File: config.mk
export PLATFORM = ihp-sg13g2
export DESIGN_NAME = uart_transmitter
export DESIGN_NICKNAME = d
export VERILOG_FILES = /design/src/rtl/uart_pkg.sv /design/src/rtl/uart_transmitter.sv
export SDC_FILE = /design/constraint.sdc
export NUM_CORES = 1
export LEC_CHECK = 0
export BUFFER_PORTS_ARGS = -buffer_cell sg13g2_buf_2
export CAP_MARGIN = 20
export CORE_UTILIZATION = 49
export CTS_BUF_LIST = sg13g2_buf_16
export CTS_CLUSTER_DIAMETER = 40
export DETAILED_ROUTE_END_ITERATION = 10
export GPL_TIMING_DRIVEN = 1
export PLACE_DENSITY = 0.67
export RECOVER_POWER = 25
export SYNTH_ARGS = -nofsm -noshare
export SYNTH_HDL_FRONTEND = slang
export SYNTH_SLANG_ARGS = --single-unit
export TNS_END_PERCENT = 5
File: constraint.sdc
create_clock -name clk -period 1.05 [get_ports clk]
set_clock_uncertainty 0.1 [all_clocks]
set_input_delay 0.105 -clock clk [delete_from_list [all_inputs] [get_ports clk]]
set_output_delay 0.105 -clock clk [all_outputs]
set_load 0.05 [all_outputs]
File: src/rtl/uart_pkg.sv
// Shared UART definitions: transmitter state encoding, parity-mode constants
// and the default frame width.
package uart_pkg;

    localparam int DEFAULT_DATA_W = 8;

    localparam bit PARITY_MODE_EVEN = 1'b0;
    localparam bit PARITY_MODE_ODD  = 1'b1;

    typedef enum logic [2:0] {
        ST_IDLE,
        ST_START,
        ST_DATA,
        ST_PARITY,
        ST_STOP
    } tx_state_e;

endpackage

File: src/rtl/uart_transmitter.sv
// UART transmit engine: captures a byte on wr_en and shifts it out LSB-first as
// start / data / optional parity / stop bits, advancing one bit per clken tick.
module uart_transmitter
    import uart_pkg::*;
#(
    parameter int DATA_W     = DEFAULT_DATA_W,
    parameter bit PARITY_EN  = 1'b0,
    parameter bit PARITY_ODD = PARITY_MODE_EVEN,
    parameter int STOP_BITS  = 1
) (
    input  logic              clk,
    input  logic              rst,
    input  logic [DATA_W-1:0] din,
    input  logic              wr_en,
    input  logic              clken,
    output logic              tx,
    output logic              tx_busy
);

    localparam int              CNT_W     = $clog2(DATA_W + 1);
    localparam logic [CNT_W-1:0] LAST_BIT  = CNT_W'(DATA_W - 1);
    localparam logic [1:0]       LAST_STOP = 2'(STOP_BITS);

    tx_state_e         state_q, state_d;
    logic [DATA_W-1:0] shift_q, shift_d;
    logic [CNT_W-1:0]  bit_cnt_q, bit_cnt_d;
    logic [1:0]        stop_cnt_q, stop_cnt_d;
    logic              par_q, par_d;
    logic              tx_q, tx_d;

    // NOTE: every _d gets a hold value first, so no path through the case leaves
    // a signal unassigned and no latch is inferred.
    always_comb begin
        state_d    = state_q;
        shift_d    = shift_q;
        bit_cnt_d  = bit_cnt_q;
        stop_cnt_d = stop_cnt_q;
        par_d      = par_q;
        tx_d       = tx_q;

        unique case (state_q)
            ST_IDLE: begin
                tx_d = 1'b1;
                if (wr_en) begin
                    shift_d    = din;
                    par_d      = PARITY_ODD;
                    bit_cnt_d  = '0;
                    stop_cnt_d = '0;
                    state_d    = ST_START;
                end
            end
            ST_START: begin
                if (clken) begin
                    tx_d      = 1'b0;
                    bit_cnt_d = '0;
                    state_d   = ST_DATA;
                end
            end
            ST_DATA: begin
                // Parity accumulates from the captured bits as they leave the shifter.
                if (clken) begin
                    tx_d      = shift_q[0];
                    par_d     = par_q ^ shift_q[0];
                    shift_d   = shift_q >> 1;
                    bit_cnt_d = bit_cnt_q + 1'b1;
                    if (bit_cnt_q == LAST_BIT) begin
                        stop_cnt_d = '0;
                        state_d    = PARITY_EN ? ST_PARITY : ST_STOP;
                    end
                end
            end
            ST_PARITY: begin
                if (clken) begin
                    tx_d    = par_q;
                    state_d = ST_STOP;
                end
            end
            ST_STOP: begin
                if (clken) begin
                    tx_d = 1'b1;
                    if (stop_cnt_q == LAST_STOP) begin
                        stop_cnt_d = '0;
                        state_d    = ST_IDLE;
                    end else begin
                        stop_cnt_d = stop_cnt_q + 1'b1;
                    end
                end
            end
            default: begin
                tx_d    = 1'b1;
                state_d = ST_IDLE;
            end
        endcase
    end

    // NOTE: non-blocking assignments here so every register samples the
    // pre-edge values computed above, independent of statement order.
    always_ff @(posedge clk) begin
        if (rst) begin
            state_q    <= ST_IDLE;
            shift_q    <= '0;
            bit_cnt_q  <= '0;
            stop_cnt_q <= '0;
            par_q      <= 1'b0;
            tx_q       <= 1'b1;
        end else begin
            state_q    <= state_d;
            shift_q    <= shift_d;
            bit_cnt_q  <= bit_cnt_d;
            stop_cnt_q <= stop_cnt_d;
            par_q      <= par_d;
            tx_q       <= tx_d;
        end
    end

    assign tx      = tx_q;
    assign tx_busy = (state_q != ST_IDLE);

endmodule

## Word level (Yosys, flattened, before mapping)

Index checks and enable logic that the tools add are counted.

- Bits of input ports: 12
- Register bits after elaboration: 19
- Word-level logic and storage cells: 61
- Output and inout bits: 2

- Add/sub/neg operators: 2
- Muxes and demuxes: 29
- Bitwise gates (word level): 1
- Reduce and logical (&&, ||, !) cells: 10
- Eq/ne operators: 13

Operators by type and width:

| kind | count |
|---|---|
| 3-bit 2-to-1 mux | 7 |
| 8-bit 2-to-1 mux | 2 |
| 8-bit case mux with 2 select lines | 1 |
| 3-bit case mux with 5 select lines | 1 |
| 2-bit != test, second input constant | 7 |
| 4-bit 2-to-1 mux | 3 |
| 4-bit case mux with 3 select lines | 1 |
| 2-bit 2-to-1 mux | 5 |
| 3-bit nonzero test | 3 |
| 4-bit AND reduction | 2 |
| 7-bit AND reduction | 1 |
| 3-bit by 2-bit equality test with 1-bit output, second input constant | 2 |
| 1-bit 2-to-1 mux | 6 |
| 2-bit case mux with 3 select lines | 1 |
| 5-bit AND reduction | 1 |
| 4-bit by 1-bit adder with 4-bit output, second input constant | 1 |
| 4-bit by 3-bit equality test with 1-bit output, second input constant | 1 |
| 1-bit case mux with 4 select lines | 1 |
| 3-bit by 1-bit equality test with 1-bit output, second input constant | 1 |
| 3-bit equality test, second input constant | 1 |
| 3-bit logical NOT | 1 |
| 3-bit AND reduction | 1 |
| 2-bit by 1-bit adder with 2-bit output, second input constant | 1 |
| 2-bit by 1-bit equality test with 1-bit output, second input constant | 1 |
| other kinds (3) | 3 |

## Logic depth before layout (Yosys ltp)

Gate-level depths: netlist of the first run.

- Depth after elaboration: 4
- Depth in mapped cells: 5
- Depth with buffers taken out: 4

## Worst setup path before layout of the first run

Ideal clock, no wire load.

- Path type: reg2reg
- Start: register state_q[1]
- End: register bit_cnt_q[3]
- Path buffers: 1
- Path slack: 0.103 ns
- Data arrival time: 0.709 ns
- Setup time: 0.138 ns
- Period minus slack after synthesis: 0.947 ns
- Cell stages (with the launch flop): 6
- Data required time: 0.812 ns
- Cells stage by stage: dfrbpq_1 buf_8 inv_2 mux2_2 and2_1 a221oi_1

- Word-level cells in the longest chain between the ends: 3
- Elaborated cells on any way between the ends: 9
- Classes of those cells: eq/ne: 5; mux: 1; reduce/logical: 3

Ends and longest elaborated chain:

| what | RTL line | RTL |
|---|---|---|
| from (decl) | uart_transmitter.sv:24 | `tx_state_e state_q, state_d;` |
| from (signal assigned) | uart_transmitter.sv:107 | `state_q <= state_d;` |
| 3-bit by 1-bit equality test with 1-bit output, or another cell as far along | uart_transmitter.sv:41 | `unique case (state_q)` |
| 2-bit != test (no source line) or 3-bit nonzero test (tied branches) | - |  |
| 4-bit AND reduction (no source line) | - |  |
| to (signal assigned) | uart_transmitter.sv:109 | `bit_cnt_q <= bit_cnt_d;` |
| to (decl) | uart_transmitter.sv:26 | `logic [CNT_W-1:0] bit_cnt_q, bit_cnt_d;` |

Parallel ways exist; a longest one is shown, timed or not.
A chain may end at the register's enable or synchronous reset.

## Final worst setup path of the first run

- Start: register state_q[2]
- End: register state_q[1]

- Word-level cells in the longest chain between the ends: 3
- Elaborated cells on any way between the ends: 14
- Classes of those cells: eq/ne: 11; mux: 1; reduce/logical: 2

Ends and longest elaborated chain:

| what | RTL line |
|---|---|
| 3-bit equality test, or another cell as far along | uart_transmitter.sv:41 |
| 2-bit != test (no source line) | - |
| 7-bit AND reduction (no source line) | - |

Parallel ways exist; a longest one is shown, timed or not.

==> flow_metrics.py, run 1 <==
metrics = {
    "run_status": {
        "status": "complete, no violations",
    },
    "detailed_routing": {
        "wirelength_um": 4122,
        "ant_nets": 0,
        "detail_route.first_pass.iterations": 4,
        "wl_per_cell_um": 19.91,
        "vias": 1240,
        "drc": 0,
        "vias_per_cell": 5.990,
        "drt_iter0_markers": 49,
    },
    "setup_path": {
        "crit_arrival_ps": 920,
        "critical_path_peak_fanout": 8,
        "critPathRequiredTime_ps": 960,
        "rr_worst_depth": 5,
        "crit_type": "register to register",
        "cp-startpoint": "state_q[2]",
        "end_kind": "register",
        "rrSetupSlack_ps": 40,
        "cp-start-kind": "register",
        "timing.rr.end": "state_q[1]",
        "reg2reg_from": "state_q[2]",
        "setup.worst_path.end": "state_q[1]",
    },
    "pwr": {
        "p_total_mw": 2.429,
        "p_comb_frac": 0.164,
        "p_int_mw": 1.934,
        "p_per_area_mw_per_mm2": 840.0,
        "seqPwrFrac": 0.450,
        "ir_drop_mv": 10.39,
        "p_leak_nw": 107.1,
        "p_sw_frac": 0.2038,
        "clkPwrFrac": 0.386,
        "p_switching_mw": 0.4952,
    },
    "global_routing": {
        "antenna_found_initial": 0,
        "grt_pass1_wl_um": 7027,
        "grt_use_total": 0.05824,
        "grt_pass1_vias": 1273,
        "grt_max_degree": 9,
        "overflow": 0,
    },
    "synth": {
        "netlist_area_mm2": 0.002290,
        "synth_seq_cells": 19,
        "ys_warn_count": 1,
        "syn_inst": 157,
        "synth_cell_types": 31,
        "avgSynthCellArea_um2": 14.58,
        "ys_seq_area_frac": 0.4065,
    },
    "clock_tree": {
        "cts-root-buf": "buf_16",
        "cts_sinks": 19,
        "cts_tree": "done",
        "cts_made_buffers": 5,
        "cts.path.max_buffers": 2,
        "h-tree-depth": 2,
        "worstSkewPairLatency_ps": 130,
        "cts_hold_buf": 0,
        "path_clk_slew_ps": 20,
    },
    "timing": {
        "fin_crit_ps": 1012,
        "rsz0062_at_grt": "true",
        "slew_headroom": 0.9132,
        "fin_crit_sh": 0.9639,
        "setup_viol": 0,
        "clock.fmax_mhz": 988.1,
        "drv_slew": 0,
        "hold_viol": 0,
        "drv_fanout": 0,
        "worst_pin_slew_ps": 217.8,
    },
    "placement": {
        "gp_congestion": 0.4541,
        "dpl.hpwl_um": 3214,
        "port_buffers": 13,
    },
    "die": {
        "taps": 0,
        "die_area_mm2": 0.01068,
        "row_count": 17,
        "coreArea_mm2": 0.004349,
        "initial_core_util": 0.5265,
        "top_level_ports": 14,
        "die_w_um": 103.4,
        "die_y_um": 103.4,
    },
    "layout": {
        "nFillCells": 231,
        "drive_gt1_frac": 0.2029,
        "area_growth_pct": 26.31,
        "diodes": 0,
        "utilization": 0.6650,
        "nets": 220,
    },
    "min_path": {
        "hold_path_class": "input port to register",
    },
    "flow_run": {
        "cap_violations": 0,
    },
}
[power groups by stage]
stage,Sequential (mW),Combinational [mW],Clock [mW]
after global routing,1.10,0.444,0.981
after floorplan,1.09,0.288,0
after CTS,1.09,0.380,0.950
after detailed placement,1.09,0.369,0
after global placement,1.09,0.367,0
final,1.09,0.399,0.938
[cells in the final DEF, fill, tap and decap left out, types with 2 or more instances in the layout]
cell type	count
o21ai_1	15
nand4_1	5
dfrbpq_1	16
buf_2	19
nand2b_2	2
and3_1	9
nor2_1	12
nor2b_1	4
tiehi	19
nand2_1	10
a221oi_1	5
dfrbpq_2	3
and2_1	4
buf_1	13
a21oi_1	5
or2_1	3
buf_4	2
buf_16	5
a21o_1	3
nor3_1	13
a22oi_1	2
inv_1	10
buf_8	3
nand3_1	15
[synthesized netlist by cell type, drive strengths merged]
cell type | instances | area share
nor3 | 14 | 0.059
and2 | 4 | 0.016
nor2 | 13 | 0.043
nand2b | 2 | 0.010
inv | 10 | 0.025
mux2 | 2 | 0.017
nand4 | 5 | 0.024
o21ai | 15 | 0.059
nand3b | 1 | 0.0055
nand3 | 15 | 0.059
or2 | 3 | 0.012
a21o | 3 | 0.017
nand2 | 11 | 0.035
a22oi | 2 | 0.0095
and3 | 9 | 0.050
a221oi | 5 | 0.032
tiehi | 1 | 0.0032
buf | 11 | 0.068
dfrbpq | 19 | 0.41
nor4 | 1 | 0.0048
nor2b | 5 | 0.020
a21oi | 6 | 0.026
[critical path: stages (launching register included)]
cell and delay [ps]:
dfrbpq_2 220, buf_8 100, and2_1 110, a22oi_1 90, a221oi_1 200, nor3_1 70
[sequential cells by signal, indices dropped and copies added, names as in the netlist]
signal,cells
state_q,3
tx,1
shift_q,8
stop_cnt_q,2
par_q,1
bit_cnt_q,4
[cells by family after synthesis]
| kind of cell | Yosys count | synth area share |
|---|---|---|
| buffers and inverters | 21 | 0.09271 |
| other | 1 | 0.003170 |
| and+or+nand+nor | 83 | 0.3376 |
| muxes | 2 | 0.01664 |
| AOI/OAI and AO/OA | 31 | 0.1434 |
| DFF | 19 | 0.4065 |
[stage by stage]
step | hold WS, ps | area, um^2 | setup WS [ps] | std cells | TNS (ps)
2_1_floorplan | 118.9 | 2420 | 103.5 | 175 | 0
3_3_place_gp | 166.0 | 2595 | 5.972 | 200 | 0
3_5_place_dp | 167.3 | 2595 | 10.05 | 200 | 0
4_1_cts | 25.15 | 2841 | 1.138 | 206 | 0
5_1_grt | 38.60 | 2892 | -11.80 | 207 | -35.70
6_report | 29.49 | 2892 | 37.91 | 207 | 0
[area by class of cell]
type / instances / area, um^2 / area share
clock buffer: 5 / 226.8 / 0.07842
clock inverter: 1 / 5.443 / 0.001882
inverter: 10 / 56.25 / 0.01945
multi-input combinational: 116 / 1163 / 0.4021
sequential: 19 / 936.2 / 0.3237
tie: 19 / 137.9 / 0.04768
timing repair buffer: 37 / 366.5 / 0.1267
[how the worst min path moves through the flow]
stage                     start           end  slack [ps]  depth (start not counted)
after floorplan           wr_en    shift_q[7]         120                          2
after global placement      rst  bit_cnt_q[3]         170                          2
after detailed placement    rst  bit_cnt_q[3]         170                          2
after CTS                   rst  bit_cnt_q[3]          30                          2
after global routing        rst  bit_cnt_q[3]          40                          2
final                       rst  bit_cnt_q[3]          30                          2
[per-layer routing]
layer / track usage / up-vias / routed length (um)
Metal3: 0.08387 / 36 / 1739
Metal2: 0.1587 / 556 / 2216
Metal5: 0 / - / 0
Metal1: - / 648 / -
Metal4: 0.0004572 / 0 / 166
[repair_timing]
item / 4_1_cts / 5_1_grt
gates resized for setup: 4 / 11
endpoints found under the hold margin: 0 / 0
endpoints found under the setup margin: 3 / 18
setup buffers: 0 / 1
Note: power is estimated with default switching activity, not from simulation.
==> run 2: changes to the inputs <==
--- a/config.mk
+++ b/config.mk
@@ -7,6 +7,7 @@
 export LEC_CHECK = 0
 export BUFFER_PORTS_ARGS = -buffer_cell sg13g2_buf_2
 export CAP_MARGIN = 20
+export CORE_MARGIN = 20
 export CORE_UTILIZATION = 49
 export CTS_BUF_LIST = sg13g2_buf_16
 export CTS_CLUSTER_DIAMETER = 40
==> run 2 against run 1 <==
  * Cell count rose by 2.4%
  * Wire length is 2.8% higher
  * Sequential power is essentially flat
  * Die area up 9.9%
  * Critical path depth did not move
  * Register-to-register slack about the same
  * Largest cell class unchanged
  * Highest routed layer unchanged
==> flow_metrics.py, run 2 (synthesis results as in run 1) <==
metrics = {
    "run_status": {
        "status": "complete, no violations",
    },
    "global_routing": {
        "antenna_found_initial": 0,
        "grt_pass1_wl_um": 7293,
        "grt_pass1_vias": 1287,
        "grt_max_degree": 9,
        "grt_use_total": 0.05418,
        "overflow": 0,
    },
    "detailed_routing": {
        "drt_iter0_markers": 62,
        "vias": 1252,
        "detail_route.first_pass.iterations": 4,
        "route.metal4.wl_um": 149,
        "routedLengthmetal2_um": 2440,
        "wl_metal3_um": 1646,
        "drc": 0,
        "ant_nets": 0,
        "wirelength_um": 4236,
        "wl_per_cell_um": 19.98,
        "vias_per_cell": 5.906,
    },
    "timing": {
        "fin_tns_setup_ps": 0,
        "hold_viol": 0,
        "rsz0062_at_grt": "true",
        "clock.fmax_mhz": 1000,
        "fin_crit_ps": 999.9,
        "worst_pin_slew_ps": 218.3,
        "slew_headroom": 0.9129,
        "post-route-worst-setup-slack_ps": 50.06,
        "setup_viol": 0,
        "drv_slew": 0,
        "fin_crit_sh": 0.9523,
        "drv_fanout": 0,
    },
    "pwr": {
        "p_leak_nw": 107.6,
        "p_total_mw": 2.432,
        "ir_drop_mv": 11.41,
        "p_per_area_mw_per_mm2": 834.2,
    },
    "layout": {
        "final_cell_mix": "20 x buf_2, 19 x tiehi, 17 x buf_1",
        "nets": 225,
        "largest_reg_flops": 8,
        "diodes": 0,
        "final_common_cell": "buf_2",
        "drive_gt1_frac": 0.1981,
        "utilization": 0.6657,
        "area_growth_pct": 27.34,
        "regMostFlops": "shift_q",
        "layout.cells.non_filler": 212,
        "top_regs": "shift_q (8), bit_cnt_q (4), state_q (3)",
    },
    "die": {
        "top_level_ports": 14,
        "die_w_um": 108.4,
        "coreArea_mm2": 0.004380,
        "die_area_mm2": 0.01174,
        "row_count": 17,
        "die_y_um": 108.4,
        "taps": 0,
        "initial_core_util": 0.5228,
    },
    "clock_tree": {
        "cts_tree": "done",
        "h-tree-depth": 2,
        "path_clk_slew_ps": 20,
        "cts-root-buf": "buf_16",
        "cts_made_buffers": 5,
        "worstSkewPairLatency_ps": 130,
        "cts_sinks": 19,
        "cts.path.max_buffers": 2,
    },
    "setup_path": {
        "rr_worst_depth": 5,
        "cp_cell_sequence": "buf_1 -> nor3_2 -> nand2_1 -> a221oi_1 -> nor3_1",
        "crit_type": "register to register",
        "reg2reg_from": "state_q[2]",
        "critical_path_peak_fanout": 6,
        "rrSetupSlack_ps": 50,
        "end_kind": "register",
        "crit_arrival_ps": 910,
        "timing.rr.end": "state_q[1]",
        "crit_path_max_incr_delay_ps": 200,
        "critPathRequiredTime_ps": 960,
        "cp_slowest_cell": "dfrbpq_2",
        "cp-start-kind": "register",
    },
    "min_path": {
        "holdPathStages": 2,
        "hold_path_class": "input port to register",
        "hold_start": "rst",
        "min_to": "bit_cnt_q[0]",
    },
    "placement": {
        "port_buffers": 13,
        "gp_congestion": 0.4843,
        "dp.cells": 201,
        "dp_slack_ps": 6.651,
        "dpl.hpwl_um": 3271,
    },
    "flow_run": {
        "cap_violations": 0,
    },
}
-- run 2: cell types whose count changed in the layout (fill, tap and decap cells not counted) --
cell and change:
and2_1 -1, and2_2 +1, buf_1 +4, buf_2 +1, nand2_1 +1, nand2_2 -1
nand2b_1 +1, nand2b_2 -1, nor2b_1 -1, nor2b_2 +1, nor4_1 +1, nor4_2 -1
-- run 2: worst max-delay path, delay by kind of cell (launching register included) --
family          cells  cell delay, ps
simple gates        3             300
flops               1             200
compound gates      1             170
buf+inv             1             100
-- run 2: report_power, final --
part	switching (mW)	internal, mW
Clock	0.234	0.695
Sequential	0.0302	1.06
Combinational	0.222	0.190
-- run 2: worst max path at each step --
stage                     startpoint       endpoint  slack, ps  cells past startpoint
after floorplan           state_q[1]   bit_cnt_q[3]        100                      5
after global placement    state_q[0]   bit_cnt_q[3]         30                      4
after detailed placement  state_q[2]  stop_cnt_q[0]          7                      5
after CTS                 state_q[2]        tx_busy          3                      5
after global routing      state_q[1]          par_q         -6                      6
final                     state_q[2]     state_q[1]         50                      5
-- run 2: cell type report --
type / instances / area, um^2
tie cells: 19 / 137.9
clock inverters: 1 / 5.443
flip-flops and latches: 19 / 936.2
inverters: 10 / 56.25
fillers: 232 / 1464
repair buffers: 42 / 404.6
multi-input cells: 116 / 1149
clock buffers: 5 / 226.8
-- run 2: per-stage QoR --
stage,hold WS [ps],instance area [um^2]
after floorplan,118.9,2420
after global placement,177.1,2589
after detailed placement,182.0,2589
after CTS,45.55,2858
after global routing,61.35,2916
final,49.73,2916
-- run 2: timing repair --
action                     4_1_cts  5_1_grt
hold endpoints to repair         0        0
cloned                           0        0
hold buffers                     0        0
setup buffers                    2        3
gates resized for setup          3       11
pin swaps                        0        5
setup endpoints to repair        4       16
-- run 2: per-layer routing --
layer | vias up | share of wire | global-route usage
Metal5 | - | 0 | 0
Metal4 | 0 | 0.035 | 0.001214
Metal3 | 38 | 0.39 | 0.07169
Metal2 | 553 | 0.58 | 0.1553
Metal1 | 661 | - | -
==> run 3: changes to the inputs <==
--- a/config.mk
+++ b/config.mk
@@ -5,6 +5,7 @@
 export SDC_FILE = /design/constraint.sdc
 export NUM_CORES = 1
 export LEC_CHECK = 0
+export ABC_AREA = 1
 export BUFFER_PORTS_ARGS = -buffer_cell sg13g2_buf_2
 export CAP_MARGIN = 20
 export CORE_MARGIN = 20
@@ -13,7 +14,7 @@
 export CTS_CLUSTER_DIAMETER = 40
 export DETAILED_ROUTE_END_ITERATION = 10
 export GPL_TIMING_DRIVEN = 1
-export PLACE_DENSITY = 0.67
+export PLACE_DENSITY = 0.68
 export RECOVER_POWER = 25
 export SYNTH_ARGS = -nofsm -noshare
 export SYNTH_HDL_FRONTEND = slang
==> run 3 against run 2 <==
  * Non-clock buffer count is 8 higher
  * Combinational power grew to 3.4 times the previous value
  * Synthesized cell count is 1.9% lower
  * Hold slack worse by 27 ps
  * Cell count is 7.1% higher
  * Sequential power is 22% higher
  * Fmax is 9.1% lower
  * Critical endpoint is now bit_cnt_q[1]
  * Final area is 1.6% higher
  * Global-route usage is 0.29 points higher
  * The run now ends with negative setup slack unresolved
==> flow_metrics.py, run 3 <==
metrics = {
    "detailed_routing": {
        "detail_route.first_pass.iterations": 4,
        "drt_iter0_markers": 59,
        "wirelength_um": 4184,
        "ant_nets": 0,
        "vias_per_cell": 5.167,
        "drc": 0,
        "vias": 1173,
        "wl_per_cell_um": 18.43,
    },
    "synth": {
        "ys_warn_count": 1,
        "syn_inst": 154,
        "synth_most_common_cell": "nand2_1",
        "netlist_area_mm2": 0.002128,
        "ys_seq_area_frac": 0.4373,
        "synth_common_cells": "28 x nand2_1, 22 x nor2_1, 19 x dfrbpq_1",
        "yosys-top-cells-area": "dfrbpq_1 44%, nand2_1 9.5%, nor2_1 7.5%",
        "synth_cell_types": 23,
        "synth_seq_cells": 19,
        "synth_top_cell_area_share": 0.4373,
        "synth_ff_type": "dfrbpq_1",
        "synth_top_area_cell": "dfrbpq_1",
        "avgSynthCellArea_um2": 13.82,
    },
    "layout": {
        "utilization": 0.7505,
        "area_growth_pct": 39.22,
        "top_regs": "shift_q (8), bit_cnt_q (4), state_q (3)",
        "fin_area_mm2": 0.002963,
        "final_common_cell": "buf_1",
        "regMostFlops": "shift_q",
        "final_cell_mix": "31 x buf_1, 20 x nand2_1, 19 x tiehi",
        "diodes": 0,
        "drive_gt1_frac": 0.2819,
        "layout.cells.non_filler": 227,
        "largest_reg_flops": 8,
        "nets": 238,
    },
    "global_routing": {
        "antenna_found_initial": 0,
        "overflow": 0,
        "grt_pass1_wl_um": 6775,
        "grt_use_total": 0.05706,
        "grt_pass1_vias": 1196,
        "grt_max_degree": 9,
    },
    "timing": {
        "fin_crit_sh": 1.048,
        "drv_slew": 0,
        "setup_viol": 11,
        "hold_viol": 0,
        "worst_pin_slew_ps": 218.8,
        "drv_fanout": 0,
        "post-route-worst-setup-slack_ps": -50.23,
        "clock.fmax_mhz": 908.9,
        "fin_crit_ps": 1100,
        "fin_tns_setup_ps": -270.9,
        "hold_slack_ps": 23.10,
        "slew_headroom": 0.9127,
        "rsz0062_at_grt": "true",
    },
    "placement": {
        "dpl_cell_area_mm2": 0.002607,
        "gp_congestion": 0.4741,
        "port_buffers": 13,
        "dp_slack_ps": -83.96,
        "dpl.hpwl_um": 3006,
        "dp.cells": 215,
    },
    "setup_path": {
        "end_kind": "register",
        "cp-start-kind": "register",
        "crit_arrival_ps": 1010,
        "rrSetupSlack_ps": -50,
        "crit_type": "register to register",
        "critPathRequiredTime_ps": 960,
        "critical_path_peak_fanout": 5,
    },
    "clock_tree": {
        "h-tree-depth": 2,
        "worstSkewPairLatency_ps": 130,
        "cts_sinks": 19,
        "cts.path.max_buffers": 2,
        "cts_tree": "done",
        "cts_hold_buf": 0,
        "cts_made_buffers": 5,
        "cts-root-buf": "buf_16",
        "path_clk_slew_ps": 20,
    },
    "die": {
        "top_level_ports": 14,
        "die_w_um": 105.9,
        "taps": 0,
        "die_y_um": 105.9,
        "row_count": 16,
        "die_area_mm2": 0.01122,
        "coreArea_mm2": 0.003948,
        "initial_core_util": 0.5391,
    },
    "pwr": {
        "clkPwrFrac": 0.259,
        "p_switching_mw": 1.113,
        "p_total_mw": 3.689,
        "p_int_mw": 2.576,
        "ir_drop_mv": 12.01,
        "p_per_area_mw_per_mm2": 1245,
        "p_comb_frac": 0.380,
        "seqPwrFrac": 0.361,
        "p_leak_nw": 79.45,
        "p_sw_frac": 0.3018,
    },
    "flow_run": {
        "cap_violations": 0,
    },
    "run_status": {
        "violations": "negative setup slack",
        "status": "complete, but fails checks",
    },
    "min_path": {
        "hold_path_class": "input port to register",
    },
}
## run 3: logic make-up after synthesis
| family | Yosys count | synth area share |
|---|---|---|
| and+or+nand+nor | 96 | 0.4084 |
| AOI/OAI and AO/OA | 20 | 0.08781 |
| DFF | 19 | 0.4373 |
| buffers and inverters | 16 | 0.04945 |
| xor gates and xnor gates | 2 | 0.01364 |
| other | 1 | 0.003410 |
## run 3: per-layer routing
layer,vias to the layer above,wire length [um],track usage
Metal1,634,-,-
Metal4,0,208,0.001774
Metal5,-,0,0
Metal3,32,1688,0.08198
Metal2,507,2287,0.1543
## run 3: timing repair
item                       in CTS  in global routing
setup endpoints to repair      19                 20
gates resized for setup        10                 14
setup buffers                   4                  0
pin swaps                       5                  4
## run 3: final timing paths
| check | startpoint | endpoint | depth (start not counted) |
|---|---|---|---|
| worst max-delay path | state_q[1] | bit_cnt_q[1] | 9 |
| worst max register to register | state_q[1] | bit_cnt_q[1] | 9 |
| worst min-delay path | rst | bit_cnt_q[3] | 2 |
| worst min register to register | stop_cnt_q[1] | stop_cnt_q[1] | 2 |
## run 3: critical path, cell delays in order (launching register included)
cell	delay (ps)
dfrbpq_2	200
inv_4	30
buf_1	90
nand2_1	70
a21oi_1	80
nor2b_2	170
inv_2	60
nor2_2	70
nor2_1	50
nor2_2	60
## run 3: layout make-up
type	instances	area, um^2
clock buffers	5	226.8
tie cells	19	137.9
fillers	187	985.2
inverters	13	85.28
repair buffers	50	417.3
clock inverters	3	16.33
multi-input cells	118	1143
flip-flops and latches	19	936.2
## run 3: power groups by stage
stage | sequential [mW] | combinational [mW] | clock (mW)
2_1_floorplan | 1.32 | 0.846 | 0
3_3_place_gp | 1.32 | 1.21 | 0
5_1_grt | 1.34 | 1.55 | 0.996
4_1_cts | 1.32 | 1.31 | 0.965
3_5_place_dp | 1.33 | 1.23 | 0
6_report | 1.33 | 1.40 | 0.957
